## config.mk

```make
export PLATFORM = asap7
export DESIGN_NAME = xorshift_random_source
export DESIGN_NICKNAME = d
export VERILOG_FILES = /design/src/rtl/aes128_package.sv /design/src/rtl/xorshift128_core.sv /design/src/rtl/xorshift_random_source.sv
export SDC_FILE = /design/constraint.sdc
export NUM_CORES = 1
export LEC_CHECK = 0
export ABC_AREA = 1
export CAP_MARGIN = 10
export CELL_PAD_IN_SITES_DETAIL_PLACEMENT = 1
export CELL_PAD_IN_SITES_GLOBAL_PLACEMENT = 1
export CORE_MARGIN = 2
export CORE_UTILIZATION = 56
export CORNER = TC
export CTS_CLUSTER_DIAMETER = 10
export DETAILED_ROUTE_END_ITERATION = 7
export DONT_BUFFER_PORTS = 1
export PLACE_DENSITY_LB_ADDON = 0.1
export SETUP_SLACK_MARGIN = 30.0
export SLEW_MARGIN = 20
export SYNTH_ARGS = -nofsm -noshare
export SYNTH_HDL_FRONTEND = slang
export SYNTH_SLANG_ARGS = --single-unit
export TNS_END_PERCENT = 50
```

## constraint.sdc

```tcl
# times in ps, capacitances in fF
create_clock -name in_clock -period 672 [get_ports in_clock]
set_input_delay 33.6 -clock in_clock [delete_from_list [all_inputs] [get_ports in_clock]]
set_output_delay 33.6 -clock in_clock [all_outputs]
set_load 5 [all_outputs]
```

## src/rtl/aes128_package.sv

```systemverilog
// rtl/aes128_package.sv - shared types and constants for the xorshift random source
//
// Purpose: default xorshift128 seed words, the per-core state record and the
// random-source FSM encoding. No ports.
package aes128_package;

  // Marsaglia's reference seed, substituted for an all-zero core seed
  // (an all-zero xorshift state never leaves zero).
  localparam logic [31:0] XS_SEED_X = 32'd123456789;
  localparam logic [31:0] XS_SEED_Y = 32'd362436069;
  localparam logic [31:0] XS_SEED_Z = 32'd521288629;
  localparam logic [31:0] XS_SEED_W = 32'd88675123;

  typedef struct packed {
    logic [31:0] x;
    logic [31:0] y;
    logic [31:0] z;
    logic [31:0] w;
  } xs_state_t;

  typedef enum logic [1:0] {
    RS_SEED   = 2'd0,
    RS_WARMUP = 2'd1,
    RS_RUN    = 2'd2
  } rs_state_e;

endpackage

```

## src/rtl/xorshift128_core.sv

```systemverilog
// rtl/xorshift128_core.sv - one xorshift128 generator with word-wise seed loading
//
// Purpose: holds one 4x32-bit xorshift128 state, loads it one word at a time,
// and advances it by one step when asked. out_next_w is the w of the next state.
// Ports:
//   in_clock      clock, rising edge
//   in_reset      synchronous active-high reset, clears the state
//   in_load       write in_load_word into the register chosen by in_load_idx
//   in_load_idx   0=x 1=y 2=z 3=w
//   in_load_word  seed word
//   in_fix_zero   seeding completes this cycle: replace an all-zero state by defaults
//   in_step       advance the generator one step
//   out_next_w    low OUT_W bits of the next w (the random output)
module xorshift128_core
  import aes128_package::*;
#(
  parameter int OUT_W = 32
) (
  input  logic             in_clock,
  input  logic             in_reset,
  input  logic             in_load,
  input  logic [1:0]       in_load_idx,
  input  logic [31:0]      in_load_word,
  input  logic             in_fix_zero,
  input  logic             in_step,
  output logic [OUT_W-1:0] out_next_w
);

  xs_state_t   r_state;
  xs_state_t   w_loaded;
  logic [31:0] w_t;
  logic [31:0] w_next_w;

  assign w_t         = r_state.x ^ (r_state.x << 11);
  assign w_next_w    = r_state.w ^ (r_state.w >> 19) ^ w_t ^ (w_t >> 8);
  assign out_next_w  = w_next_w[OUT_W-1:0];

  // State as it will be after this cycle's load; the zero check must include
  // a word arriving in the same cycle as the fix request.
  always_comb begin
    w_loaded = r_state;
    if (in_load) begin
      case (in_load_idx)
        2'd0:    w_loaded.x = in_load_word;
        2'd1:    w_loaded.y = in_load_word;
        2'd2:    w_loaded.z = in_load_word;
        default: w_loaded.w = in_load_word;
      endcase
    end
  end

  always_ff @(posedge in_clock) begin
    if (in_reset) begin
      r_state <= '0;
    end else if (in_fix_zero && (w_loaded == '0)) begin
      r_state <= '{x: XS_SEED_X, y: XS_SEED_Y, z: XS_SEED_Z, w: XS_SEED_W};
    end else if (in_load) begin
      r_state <= w_loaded;
    end else if (in_step) begin
      r_state <= '{x: r_state.y, y: r_state.z, z: r_state.w, w: w_next_w};
    end
  end

endmodule

```

## src/rtl/xorshift_random_source.sv

```systemverilog
// rtl/xorshift_random_source.sv - seeded multi-core xorshift128 random word source
//
// Purpose: seeds NUM_CORES xorshift128 cores word-serially, discards
// WARMUP_CYCLES steps, then streams OUT_BITS random bits per accepted transfer.
// Ports:
//   in_clock        clock, rising edge
//   in_reset        synchronous active-high reset, highest priority
//   in_seed         seed word
//   in_seed_valid   seed word present
//   out_seed_ready  block accepts a seed word (SEED state)
//   in_reseed       single-cycle request to return to seeding
//   out_random      random data, zero unless out_valid
//   out_valid       out_random valid (RUN state)
//   in_ready        consumer accepts out_random
module xorshift_random_source
  import aes128_package::*;
#(
  parameter int OUT_BITS      = 2,
  parameter int WARMUP_CYCLES = 16
) (
  input  logic                in_clock,
  input  logic                in_reset,
  input  logic [31:0]         in_seed,
  input  logic                in_seed_valid,
  output logic                out_seed_ready,
  input  logic                in_reseed,
  output logic [OUT_BITS-1:0] out_random,
  output logic                out_valid,
  input  logic                in_ready
);

  localparam int NUM_CORES = (OUT_BITS + 31) / 32;
  localparam int NUM_WORDS = 4 * NUM_CORES;
  localparam int SCW       = $clog2(NUM_WORDS);
  localparam int WCW       = (WARMUP_CYCLES > 1) ? $clog2(WARMUP_CYCLES) : 1;
  localparam logic [SCW-1:0] LAST_WORD = SCW'(NUM_WORDS - 1);
  localparam logic [WCW-1:0] LAST_WARM = WCW'((WARMUP_CYCLES > 0) ? WARMUP_CYCLES - 1 : 0);
  localparam rs_state_e SEED_DONE = (WARMUP_CYCLES > 0) ? RS_WARMUP : RS_RUN;

  rs_state_e          r_state;
  logic [SCW-1:0]     r_seed_cnt;
  logic [WCW-1:0]     r_warm_cnt;
  logic               w_seed_acc;
  logic               w_last_word;
  logic               w_step;
  logic [OUT_BITS-1:0] w_cores_w;

  assign out_seed_ready = (r_state == RS_SEED);
  assign out_valid      = (r_state == RS_RUN);

  // A reseed request discards any coinciding seed word and freezes the cores,
  // although a coinciding RUN transfer still counts as delivered.
  assign w_seed_acc  = (r_state == RS_SEED) && in_seed_valid && !in_reseed;
  assign w_last_word = (r_seed_cnt == LAST_WORD);
  assign w_step      = !in_reseed &&
                       ((r_state == RS_WARMUP) || ((r_state == RS_RUN) && in_ready));

  for (genvar k = 0; k < NUM_CORES; k++) begin : g_core
    // The top core only contributes the bits left over above the full words.
    localparam int CW = (k == NUM_CORES - 1) ? OUT_BITS - 32 * k : 32;
    logic w_load;

    assign w_load = w_seed_acc && (int'(r_seed_cnt >> 2) == k);

    xorshift128_core #(
      .OUT_W(CW)
    ) u_core (
      .in_clock     (in_clock),
      .in_reset     (in_reset),
      .in_load      (w_load),
      .in_load_idx  (r_seed_cnt[1:0]),
      .in_load_word (in_seed),
      .in_fix_zero  (w_seed_acc && w_last_word),
      .in_step      (w_step),
      .out_next_w   (w_cores_w[32*k +: CW])
    );
  end

  assign out_random = out_valid ? w_cores_w : '0;

  always_ff @(posedge in_clock) begin
    if (in_reset || in_reseed) begin
      r_state    <= RS_SEED;
      r_seed_cnt <= '0;
      r_warm_cnt <= '0;
    end else begin
      case (r_state)
        RS_SEED: begin
          if (in_seed_valid) begin
            if (w_last_word) begin
              r_seed_cnt <= '0;
              r_warm_cnt <= '0;
              r_state    <= SEED_DONE;
            end else begin
              r_seed_cnt <= r_seed_cnt + SCW'(1);
            end
          end
        end
        RS_WARMUP: begin
          if (r_warm_cnt == LAST_WARM) begin
            r_warm_cnt <= '0;
            r_state    <= RS_RUN;
          end else begin
            r_warm_cnt <= r_warm_cnt + WCW'(1);
          end
        end
        RS_RUN: begin
          r_state <= RS_RUN;
        end
        default: begin
          r_state <= RS_SEED;
        end
      endcase
    end
  end

endmodule

```

# Word level (Yosys, flattened, before mapping)
# Index checks and enable logic that the tools add are counted.
dict set report op_classes {
  add_sub_neg 2
  mux 18
  bitwise_logic 4
  eq_ne 9
  reduce_logical 20
}
# operator count
set ops {}
lappend ops {{$mux W128} 3}
lappend ops {{$logic_not A128 Y1} 1}
lappend ops {{$mux W32} 4}
lappend ops {{$mux W123} 1}
lappend ops {{$xor A32 B32 Y32} 2}
lappend ops {{$xor A32 B13 Y32} 1}
lappend ops {{$xor A32 B24 Y32} 1}
lappend ops {{$mux W4} 3}
lappend ops {{$mux W2} 5}
lappend ops {{$pmux W4 S2} 1}
lappend ops {{$eq A2 B2 Y1 const B} 3}
lappend ops {{$logic_and A1 B1 Y1} 6}
lappend ops {{$pmux W2 S3} 1}
lappend ops {{$reduce_and A3 Y1} 2}
lappend ops {{$add A4 B1 Y4 const B} 1}
lappend ops {{$eq A2 B1 Y1 const B} 2}
lappend ops {{$eq A4 B4 Y1 const B} 1}
lappend ops {{$logic_not A2 Y1} 2}
lappend ops {{$ne A2 B1 Y1 const B} 2}
lappend ops {{$reduce_bool A2 Y1} 2}
lappend ops {{$reduce_bool A3 Y1} 1}
lappend ops {{$reduce_or A3 Y1} 1}
lappend ops {{$add A2 B1 Y2 const B} 1}
lappend ops {{$logic_or A1 B1 Y1} 2}
lappend ops {{4 further kinds} 4}
dict set report totals {
  out_inout_bits 4
  elab_cells 64
  reg_bits 136
}

# Longest topological paths before layout
# Gate-level depths: netlist of the first run.
dict set report depth {
  word_depth 7
  depth_mapped 17
  ltp_nobuf 14
}

# By module
# From an unflattened synthesis of the first run, not the netlist that was laid out.
dict set report hier_totals {
  hier_cells 1754
  hier_area_um2 207.284
}
# module n_inst seq_area_each_um2 area_per_inst_um2 cells_per_inst
set by_module_without_submodules {}
lappend by_module_without_submodules {xorshift128_core 1 37.325 198.755 1687}
lappend by_module_without_submodules {xorshift_random_source 1 2.333 8.529 67}

# Worst setup path after synthesis of the first run
# No wires, ideal clock.
dict set report synth_path {
  kind {reg-to-reg}
  start {register r_state[0]}
  end {register g_core[0].u_core.r_state[62] (netlist bit)}
  setup_time_ps 20.4
  required_ps 651.6
  arrival_time_ps 408.6
  path_stages_with_launch 18
  synth_period_minus_slack_ps 429.0
  path_slack_ps 243.0
  path_cell_list {DFFHQNx1 NAND2x2 NOR2x2 NAND2x2 BUFx6f BUFx4f OAI21x1 NAND2x1 NOR2x1 NAND2x1 NOR2x1 NAND2x1 NOR2x1 NAND2x1 OAI21x1 BUFx4f BUFx12f NOR2x2}
}
dict set report synth_between {
  elab_chain_cells 7
  word_cells_on_any_way 15
  classes_between {eq/ne: 2; mux: 2; reduce/logical: 11}
}
# item line
set synth_lines {}
lappend synth_lines {{start: declaration} xorshift_random_source.sv:40} ;# rs_state_e r_state;
lappend synth_lines {{start signal: assignment} xorshift_random_source.sv:83} ;# r_state <= RS_SEED;
lappend synth_lines {{start signal: assignment} xorshift_random_source.sv:93} ;# r_state <= SEED_DONE;
lappend synth_lines {{start signal: assignment} xorshift_random_source.sv:102} ;# r_state <= RS_RUN;
lappend synth_lines {{$logic_not A2 Y1} xorshift_random_source.sv:53} ;# assign w_seed_acc = (r_state == RS_SEED) && in_seed_valid && !in_reseed;
lappend synth_lines {{$logic_and A1 B1 Y1 (2 in a row)} xorshift_random_source.sv:53}
lappend synth_lines {{$mux W128} xorshift128_core.sv:42} ;# if (in_load) begin
lappend synth_lines {{$logic_not A128 Y1} xorshift128_core.sv:55} ;# end else if (in_fix_zero && (w_loaded == '0)) begin
lappend synth_lines {{$logic_and A1 B1 Y1} xorshift128_core.sv:55}
lappend synth_lines {{$reduce_or A2 Y1 (no line)} -}
lappend synth_lines {{end signal: assignment} xorshift128_core.sv:56} ;# r_state <= '{x: XS_SEED_X, y: XS_SEED_Y, z: XS_SEED_Z, w: XS_SEED_W};
lappend synth_lines {{end signal: assignment} xorshift128_core.sv:58} ;# r_state <= w_loaded;
lappend synth_lines {{end signal: assignment} xorshift128_core.sv:60} ;# r_state <= '{x: r_state.y, y: r_state.z, z: r_state.w, w: w_next_w};
lappend synth_lines {{end: declaration} xorshift128_core.sv:29} ;# xs_state_t r_state;
# Several ways; a longest one is shown, not always the timed one.
# A chain may end at the register's enable or synchronous reset.

# Worst setup path after layout of the first run
dict set report layout_path {
  start {register r_state[0]}
  end {register g_core[0].u_core.r_state[56] (netlist bit)}
}
dict set report layout_between {
  elab_chain_cells 7
  word_cells_on_any_way 15
  classes_between {eq/ne: 2; mux: 3; reduce/logical: 10}
}
# item line
set layout_lines {}
lappend layout_lines {{$logic_not A2 Y1} xorshift_random_source.sv:53}
lappend layout_lines {{$logic_and A1 B1 Y1 (2 in a row)} xorshift_random_source.sv:53}
lappend layout_lines {{$mux W128} xorshift128_core.sv:42}
lappend layout_lines {{$logic_not A128 Y1} xorshift128_core.sv:55}
lappend layout_lines {{$logic_and A1 B1 Y1} xorshift128_core.sv:55}
lappend layout_lines {{$reduce_bool A3 Y1 (no line) or $mux W123 (tied branches)} -}
# Several ways; a longest one is shown, not always the timed one.

==> results_dict.tcl, run 1 <==
set metrics [dict create \
    status "completed" \
    syn_area_per_cell_um2 0.116 \
    ctsHoldBuffers 66 \
    max_freq_mhz 1600 \
    routedWlPerCell_um 3.80 \
    wl_m3_mm 4.04 \
    design_area_um2 243 \
    r2r_slack_ps 48 \
    synth_top_area_share_pct 17.0 \
    nNetsFinal 2040 \
    vias 19500 \
    route.m4.wl_mm 1.25 \
    worstSetupPathType "reg -> reg" \
    clk_pin_slew_worst_paths_ps 16 \
    max_cap_violations 0 \
    crit_path_max_fanout 55 \
    core_um2 412 \
    min_period_ps 624 \
    rr_worst_depth 15 \
    grt_pass1_vias 16900 \
    syn_inst 2014 \
    pwr-share-clk_pct 34.6 \
    postRouteAntennaNets 0 \
    die-area_um2 597 \
    layout-drive-gt1-share_pct 17.5 \
    setup-tns-final_ps 0 \
    power_frac_seq_pct 32.9 \
    grt_start_max_net_pins 100 \
    finalWorstSetupSlack_ps 48.4 \
    insertion_delay_ps 95 \
    finalMaxSlewViolations 0 \
    wl_m2_mm 2.74 \
    vdd_drop_max_mv 1.49 \
    synth_warnings 1 \
    final.fill_count 3120 \
    placed_area_um2 231 \
    yosys_register_bits 136 \
    drc 0 \
    wirelength_mm 8.23 \
    fin_cells 2164 \
    cp.arrival_ps 712 \
    start_util_pct 56.7 \
    dr.pass1.iters 6 \
    tightest_slew_ps 270 \
    p_sw_share_pct 36.4 \
    numPortBuffers 0 \
    start_kind "flop" \
    syn_area_um2 234 \
    finalClockSkew_ps 6.86 \
    gp_congestion 0.662 \
    endpoint_kind "flop" \
    power_density_nw_per_um2 3350 \
    relSlewSlack_pct 15.7 \
    p_sw_mw 0.296 \
    synthesis.nets 2051 \
    synth_cell_types 34 \
    overflow 0 \
    cp.required_ps 760 \
    routed_via_density 9.02 \
    holdPathEnd "g_core[0].u_core.r_state[80]$_SDFFE_PP0P_" \
    rsz0062_at_grt "false" \
    synth_flop_cell "DFFHQNx1" \
    postCtsSetupBuffers 0 \
    area_delta_synth_final_pct 3.77 \
    async_reset_ff_share_pct 0 \
    rows 75 \
    r2r_end "g_core[0].u_core.r_state[56]$_SDFFE_PP0P_" \
    synth_top_area_cell "NAND2x1" \
    gr-usage-all-layers_pct 16.4 \
    diodes 0 \
    numCtsBuffers 17 \
    p_leak_nw 206 \
    cts_tree "built" \
    cts_root_buf "BUFx4" \
    post-place-ws_ps 114 \
    worstHoldStart "in_seed[16]" \
    final_core_util_pct 58.9 \
    num_io_pins 41 \
    yosysSeqAreaShare_pct 17.0 \
    internal_power_mw 0.518 \
    clock_path_buffers 2 \
    finalCritPeriodShare_pct 92.8 \
    final_common_cell "NAND2x1" \
    htree_levels 4 \
    hold_viol_final 0 \
    setup_viol 0 \
    synth_area_leaders "NAND2x1, DFFHQNx1, NAND3x1" \
    hold_class "in -> reg" \
    grt_pass1_wl_mm 11.5 \
    pwr-share-comb_pct 32.5 \
    rr_startpoint "r_state[0]$_SDFFE_PP0P_" \
    drt-initial-drc-count 517 \
    hold-path-cell-count 5 \
    cts_resized 0 \
    dp.cells 2063 \
    die_y_um 24.4 \
    die_width_um 24.4 \
    cts_sinks 136 \
    final_cell_mix "NAND2x1, NAND3x1, NOR2x1" \
    hpwl_mm 5.95 \
]
how the worst max path moves through the flow:
stage,to,slack (ps),start,depth (start not counted)
2_1_floorplan,g_core[0].u_core.r_state[62]$_SDFFE_PP0P_,243,r_state[0]$_SDFFE_PP0P_,17
3_3_place_gp,g_core[0].u_core.r_state[32]$_SDFFE_PP0P_,122,r_seed_cnt[1]$_SDFFE_PP0P_,15
3_5_place_dp,g_core[0].u_core.r_state[67]$_SDFFE_PP0P_,114,r_seed_cnt[1]$_SDFFE_PP0P_,15
4_1_cts,g_core[0].u_core.r_state[56]$_SDFFE_PP0P_,94,r_seed_cnt[1]$_SDFFE_PP0P_,16
5_1_grt,g_core[0].u_core.r_state[56]$_SDFFE_PP0P_,53,r_seed_cnt[1]$_SDFFE_PP0P_,16
6_report,g_core[0].u_core.r_state[56]$_SDFFE_PP0P_,48,r_state[0]$_SDFFE_PP0P_,15
synth_stat cells (33+ instances only):
library cell and number:
INVx1 160, BUFx2 94, OAI21x1 184, BUFx3 43, OA21x2 43, NAND3x1 205, NAND2x1 455, NOR2x2 33
DFFHQNx1 136, NOR2x1 201, XOR2x2 59, AO21x1 94, AOI21x1 79, AO32x1 66
sequential cells by signal, summed over array words and instances, names as in the netlist:
register and cells:
g_core.u_core.r_state 128, r_warm_cnt 4, r_seed_cnt 2, r_state 2
area by class of cell:
class	count	area, um2	share of cell area (%)
multi-input combinational	1560	174	71.6
sequential	136	39.7	16.3
timing repair buffer	126	12.0	4.95
inverter	162	7.16	2.95
clock buffer	28	5.60	2.31
tap	150	4.37	1.80
clock inverter	2	0.175	0.0721
power by group through the flow:
stage	sequential [mW]	combinational (mW)	clock, mW
floorplan	0.269	0.221	0
finish	0.267	0.265	0.282
detailed placement	0.275	0.245	0
global placement	0.275	0.243	0
global route	0.267	0.271	0.290
CTS	0.267	0.258	0.281
per-layer routing:
layer,up-vias,GRT usage (%),share of wire [%]
M1,6697,-,-
M2,11000,35.6,33
M3,1695,33.4,49
M4,150,7.42,15
M5,4,2.91,2.3
M6,2,0.0410,0.036
M7,-,0.123,0.085
critical path, stage by stage, from the launching register on:
cell	delay [ps]
DFFHQNx1	72
NAND2x2	39
NOR3x2	44
BUFx10	53
NAND3x1	51
NAND2x1	32
NAND2x1	26
NOR2x1	17
NAND2x1	15
NOR2x1	16
NAND2x1	15
NOR2x1	16
NAND2x2	61
BUFx6f	51
AOI21x1	15
BUFx2	21
cell families after synthesis:
family / Yosys count / share of synthesized area [%]
flops: 136 / 17.0
simple gates: 968 / 43.8
xor+xnor: 69 / 4.73
buf+inv: 318 / 8.77
compound gates: 523 / 25.8
per-stage QoR:
| stage | power [mW] | hold slack [ps] |
|---|---|---|
| global placement | 0.518 | 49.9 |
| CTS | 0.806 | 0.108 |
| floorplan | 0.490 | 58.7 |
| detailed placement | 0.520 | 50.3 |
| finish | 0.814 | 5.10 |
| global route | 0.828 | 0.250 |
Note: power is estimated with default switching activity, not from simulation.
==> run 2: changes to the inputs <==
--- a/config.mk
+++ b/config.mk
@@ -6,12 +6,12 @@
 export NUM_CORES = 1
 export LEC_CHECK = 0
 export ABC_AREA = 1
-export CAP_MARGIN = 10
 export CELL_PAD_IN_SITES_DETAIL_PLACEMENT = 1
 export CELL_PAD_IN_SITES_GLOBAL_PLACEMENT = 1
 export CORE_MARGIN = 2
 export CORE_UTILIZATION = 56
 export CORNER = TC
+export CTS_BUF_LIST = BUFx16f_ASAP7_75t_R
 export CTS_CLUSTER_DIAMETER = 10
 export DETAILED_ROUTE_END_ITERATION = 7
 export DONT_BUFFER_PORTS = 1
==> results_dict.tcl, run 2 (synthesized netlist as in run 1, its figures left out) <==
set metrics [dict create \
    status "completed" \
    cp_num_cells 15 \
    hold_viol_final 0 \
    numPortBuffers 0 \
    gp_congestion 0.662 \
    largest_register "g_core.u_core.r_state" \
    cts_root_buf "BUFx16f" \
    internal_power_mw 0.540 \
    num_io_pins 41 \
    numCtsBuffers 17 \
    fin_cells 2107 \
    relSlewSlack_pct 23.3 \
    slowest_stage "DFFHQNx1" \
    dr.pass1.iters 6 \
    nNetsFinal 1983 \
    final.fill_count 3080 \
    p_sw_mw 0.304 \
    overflow 0 \
    setup-tns-final_ps 0 \
    crit_path_cell_trace "INVx1, NOR2x2, INVx2, BUFx6f, OAI21x1, NAND2x1, NOR2x1, NAND2x1, NOR2x1, NAND2x1, NOR2x1, NAND2x1, OAI21x1, BUFx6f, NOR2x1" \
    setup_viol 0 \
    grt_pass1_vias 16500 \
    routed_via_density 8.95 \
    clock_path_buffers 2 \
    final_cell_mix "NAND2x1, NAND3x1, NOR2x1" \
    p_leak_nw 205 \
    clk_pin_slew_worst_paths_ps 13 \
    pwr-share-clk_pct 37.7 \
    rows 75 \
    die-area_um2 597 \
    crit_start "r_seed_cnt[1]$_SDFFE_PP0P_" \
    tightest_slew_ps 246 \
    grt_pass1_wl_mm 11.1 \
    drt-initial-drc-count 443 \
    r2r_end "g_core[0].u_core.r_state[102]$_SDFFE_PP0P_" \
    max_cap_violations 0 \
    hold_class "in -> reg" \
    final_common_cell "NAND2x1" \
    rr_startpoint "r_seed_cnt[1]$_SDFFE_PP0P_" \
    drc 0 \
    postRouteAntennaNets 0 \
    crit_path_max_fanout 44 \
    vias 18800 \
    hpwl_mm 5.95 \
    insertion_delay_ps 69 \
    cts_tree "built" \
    dp.cells 2063 \
    endpoint_kind "flop" \
    layout-drive-gt1-share_pct 14.9 \
    pwr-share-comb_pct 30.5 \
    path_buf_inv 4 \
    crit_path_end "g_core[0].u_core.r_state[102]$_SDFFE_PP0P_" \
    finalClockSkew_ps 13.9 \
    final_core_util_pct 58.2 \
    min_period_ps 620 \
    r2r_slack_ps 52 \
    max_freq_mhz 1610 \
    start_kind "flop" \
    worstSetupPathType "reg -> reg" \
    worstHoldStart "in_seed[14]" \
    area_delta_synth_final_pct 2.65 \
    p_sw_share_pct 36.0 \
    fin_hold_ws_ps 3.42 \
    core_um2 412 \
    top_regs "g_core.u_core.r_state (128), r_warm_cnt (4)" \
    htree_levels 4 \
    wl_m3_mm 3.93 \
    power_density_nw_per_um2 3520 \
    finalCritPeriodShare_pct 92.2 \
    cp_top_family "simple AND/OR/NAND/NOR gates" \
    vdd_drop_max_mv 2.27 \
    rr_worst_depth 15 \
    largest_register_ffs 128 \
    die_y_um 24.4 \
    power_frac_seq_pct 31.9 \
    routedWlPerCell_um 3.77 \
    cp.required_ps 709 \
    wl_m2_mm 2.64 \
    die_width_um 24.4 \
    cts_resized 0 \
    wirelength_mm 7.95 \
    grt_start_max_net_pins 100 \
    rsz0062_at_grt "false" \
    diodes 0 \
    max_stage_delay_ps 78 \
    cp.arrival_ps 657 \
    finalMaxSlewViolations 0 \
    route.m4.wl_mm 1.20 \
    gr-usage-all-layers_pct 15.9 \
    cts_sinks 136 \
    start_util_pct 56.7 \
]
[run 2: cell types whose count changed in the layout (fill, tap and decap cells not counted), moves of 2 or more]
cell	change
BUFx16f	+22
INVx2	+6
BUFx10	-21
INVx1	+3
BUFx24	-2
BUFx2	-62
[run 2: metrics by stage]
| stage | power (mW) | setup WS (ps) | cell area (um2) |
|---|---|---|---|
| finish | 0.844 | 52.3 | 240 |
| global route | 0.859 | 49.8 | 240 |
| CTS | 0.836 | 101 | 238 |
| detailed placement | 0.520 | 114 | 231 |
| global placement | 0.518 | 122 | 231 |
| floorplan | 0.490 | 243 | 234 |
[run 2: worst min-delay path, cell delays in order]
cell and delay [ps]:
NAND3x1 13, AO32x1 27, AOI21x1 11
[run 2: routing by layer]
layer,vias up,GRT usage (%)
M7,-,0
M6,0,0
M5,2,2.79
M4,121,8.00
M3,1543,32.6
M2,10600,33.8
M1,6583,-
[run 2: what timing repair did]
item                      4_1_cts  5_1_grt
setup buffers                   0        0
hold buffers                    9        0
hold endpoints to repair       66        0
[run 2: how the worst min path moves through the flow]
stage / endpoint / slack [ps] / depth (start not counted)
floorplan: r_state[1]$_SDFFE_PP0P_ / 59 / 2
global placement: g_core[0].u_core.r_state[58]$_SDFFE_PP0P_ / 50 / 2
detailed placement: g_core[0].u_core.r_state[90]$_SDFFE_PP0P_ / 50 / 2
CTS: g_core[0].u_core.r_state[40]$_SDFFE_PP0P_ / 0.7 / 3
global route: g_core[0].u_core.r_state[110]$_SDFFE_PP0P_ / 1 / 3
finish: g_core[0].u_core.r_state[110]$_SDFFE_PP0P_ / 3 / 3
[run 2: final cells by class]
cell class	instances	area, um2	area share, %
flip-flops and latches	136	39.7	16.5
multi-input cells	1560	174	72.4
repair buffers	69	8.41	3.50
well taps	150	4.37	1.82
inverters	162	7.16	2.98
clock inverters	11	0.656	0.273
clock buffers	19	6.09	2.54
[run 2: power groups by stage]
stage / clock network, mW / logic [mW] / registers, mW
finish: 0.318 / 0.257 / 0.269
CTS: 0.318 / 0.250 / 0.269
detailed placement: 0 / 0.245 / 0.275
global placement: 0 / 0.243 / 0.275
floorplan: 0 / 0.221 / 0.269
global route: 0.326 / 0.263 / 0.269
==> run 3: changes to the inputs <==
--- a/config.mk
+++ b/config.mk
@@ -9,12 +9,13 @@
 export CELL_PAD_IN_SITES_DETAIL_PLACEMENT = 1
 export CELL_PAD_IN_SITES_GLOBAL_PLACEMENT = 1
 export CORE_MARGIN = 2
-export CORE_UTILIZATION = 56
+export CORE_UTILIZATION = 52
 export CORNER = TC
 export CTS_BUF_LIST = BUFx16f_ASAP7_75t_R
 export CTS_CLUSTER_DIAMETER = 10
 export DETAILED_ROUTE_END_ITERATION = 7
 export DONT_BUFFER_PORTS = 1
+export GPL_TIMING_DRIVEN = 0
 export PLACE_DENSITY_LB_ADDON = 0.1
 export SETUP_SLACK_MARGIN = 30.0
 export SLEW_MARGIN = 20
==> constraint.sdc (replaced) <==
# times in ps, capacitances in fF
create_clock -name in_clock -period 600 [get_ports in_clock]
set_input_delay 120 -clock in_clock [delete_from_list [all_inputs] [get_ports in_clock]]
set_output_delay 120 -clock in_clock [all_outputs]
set_load 5 [all_outputs]
==> results_dict.tcl, run 3 (synthesized netlist as in run 1, its figures left out) <==
set metrics [dict create \
    numCtsBuffers 17 \
    max_cap_violations 0 \
    min_period_ps 568 \
    grt_pass1_vias 18000 \
    num_io_pins 41 \
    hold_viol_final 0 \
    gp_congestion 0.738 \
    rr_worst_depth 11 \
    pwr-share-comb_pct 31.0 \
    die-area_um2 635 \
    start_util_pct 53.3 \
    final_core_util_pct 56.0 \
    die_y_um 25.2 \
    p_leak_nw 210 \
    rsz0062_at_grt "false" \
    finalMaxSlewViolations 0 \
    r2r_slack_ps 32 \
    rows 77 \
    relSlewSlack_pct 62.6 \
    ctsHoldBuffers 0 \
    grt_start_max_net_pins 17 \
    status "completed" \
    grt_pass1_wl_mm 13.6 \
    post-place-ws_ps 12.7 \
    power_density_nw_per_um2 4070 \
    nNetsFinal 2070 \
    fin_hold_ws_ps 67.4 \
    postRouteAntennaNets 0 \
    worstHoldStart "r_warm_cnt[1]$_SDFFE_PP0P_" \
    design_area_um2 246 \
    area_delta_synth_final_pct 5.18 \
    final_cell_mix "NAND2x1, NAND3x1, NOR2x1" \
    multi_input_area_um2 174 \
    routed_via_density 9.59 \
    layout-drive-gt1-share_pct 18.6 \
    die_width_um 25.2 \
    wl_m2_mm 3.17 \
    hpwl_mm 8.23 \
    hold-path-cell-count 2 \
    drc 0 \
    route.m4.wl_mm 1.97 \
    postCtsSetupBuffers 0 \
    cts_root_buf "BUFx16f" \
    fin_cells 2200 \
    htree_levels 4 \
    finalPower_mw 1.00 \
    vdd_drop_max_mv 3.36 \
    placed_area_um2 238 \
    finalWorstSetupSlack_ps 31.8 \
    cts_sinks 136 \
    wirelength_mm 10.4 \
    cp.arrival_ps 620 \
    wl_m3_mm 4.59 \
    overflow 0 \
    drt-initial-drc-count 370 \
    largest_register "g_core.u_core.r_state" \
    max_freq_mhz 1760 \
    top_regs "g_core.u_core.r_state (128), r_warm_cnt (4)" \
    cts_tree "built" \
    routedWlPerCell_um 4.73 \
    power_frac_seq_pct 30.3 \
    pwr-share-clk_pct 38.6 \
    dr.pass1.iters 6 \
    largest_register_ffs 128 \
    final.fill_count 3271 \
    clock_path_buffers 2 \
    seq_area_um2 39.7 \
    core_um2 439 \
    worstSetupPathType "reg -> reg" \
    rr_startpoint "r_state[0]$_SDFFE_PP0P_" \
    crit_path_max_fanout 10 \
    cp.required_ps 651 \
    finalClockSkew_ps 16.8 \
    tightest_slew_ps 120 \
    p_sw_share_pct 37.7 \
    setup_viol 0 \
    p_sw_mw 0.377 \
    r2r_end "g_core[0].u_core.r_state[87]$_SDFFE_PP0P_" \
    holdPathEnd "r_warm_cnt[1]$_SDFFE_PP0P_" \
    insertion_delay_ps 74 \
    clk_pin_slew_worst_paths_ps 14 \
    diodes 0 \
    endpoint_kind "flop" \
    vias 21100 \
    finalCritPeriodShare_pct 94.7 \
    internal_power_mw 0.624 \
    dp.cells 2168 \
    start_kind "flop" \
    setup-tns-final_ps 0 \
    hold_class "reg -> reg" \
    gr-usage-all-layers_pct 18.9 \
    final_common_cell "NAND2x1" \
    numPortBuffers 0 \
    cts_resized 0 \
]
[run 3: per-layer routing]
metal,vias up,share of wire (%),track usage [%]
M7,-,0.11,0.175
M6,2,0.30,0.161
M5,29,6.0,7.16
M4,369,19,12.2
M3,2344,44,35.5
M2,11600,31,38.0
M1,6759,-,-
[run 3: worst max-delay path by stage]
stage                                       start                                   endpoint  cells past startpoint
after floorplan                         in_reseed  g_core[0].u_core.r_state[62]$_SDFFE_PP0P_                     17
after global placement                  in_reseed  g_core[0].u_core.r_state[46]$_SDFFE_PP0P_                     17
after detailed placement                in_reseed  g_core[0].u_core.r_state[46]$_SDFFE_PP0P_                     17
after CTS                 r_state[0]$_SDFFE_PP0P_  g_core[0].u_core.r_state[70]$_SDFFE_PP0P_                     11
after global routing      r_state[0]$_SDFFE_PP0P_  g_core[0].u_core.r_state[18]$_SDFFE_PP0P_                     17
final                     r_state[0]$_SDFFE_PP0P_  g_core[0].u_core.r_state[87]$_SDFFE_PP0P_                     11
[run 3: layout make-up]
type / instances / share of cell area [%]
Multi-Input combinational cell: 1560 / 70.6
Tap cell: 154 / 1.83
Buffer: 156 / 5.44
Inverter: 162 / 2.89
Sequential cell: 136 / 16.1
Clock inverter: 12 / 0.492
Clock buffer: 20 / 2.61
[run 3: worst max-delay path, cell delays in order (launching register included)]
cell and delay [ps]:
DFFHQNx1 71, INVx1 25, NOR2x1 33, INVx1 42, NAND2x1 41, AND2x2 35
BUFx3 31, NOR2x1 63, INVx1 75, BUFx2 61, OA211x2 53, AOI21x1 14
[run 3: power by group through the flow]
stage,clock (mW),sequential (mW),combinational [mW]
after global placement,0,0.309,0.296
final,0.387,0.303,0.311
after floorplan,0,0.301,0.248
after detailed placement,0,0.310,0.299
after global routing,0.394,0.303,0.313
after CTS,0.384,0.303,0.301
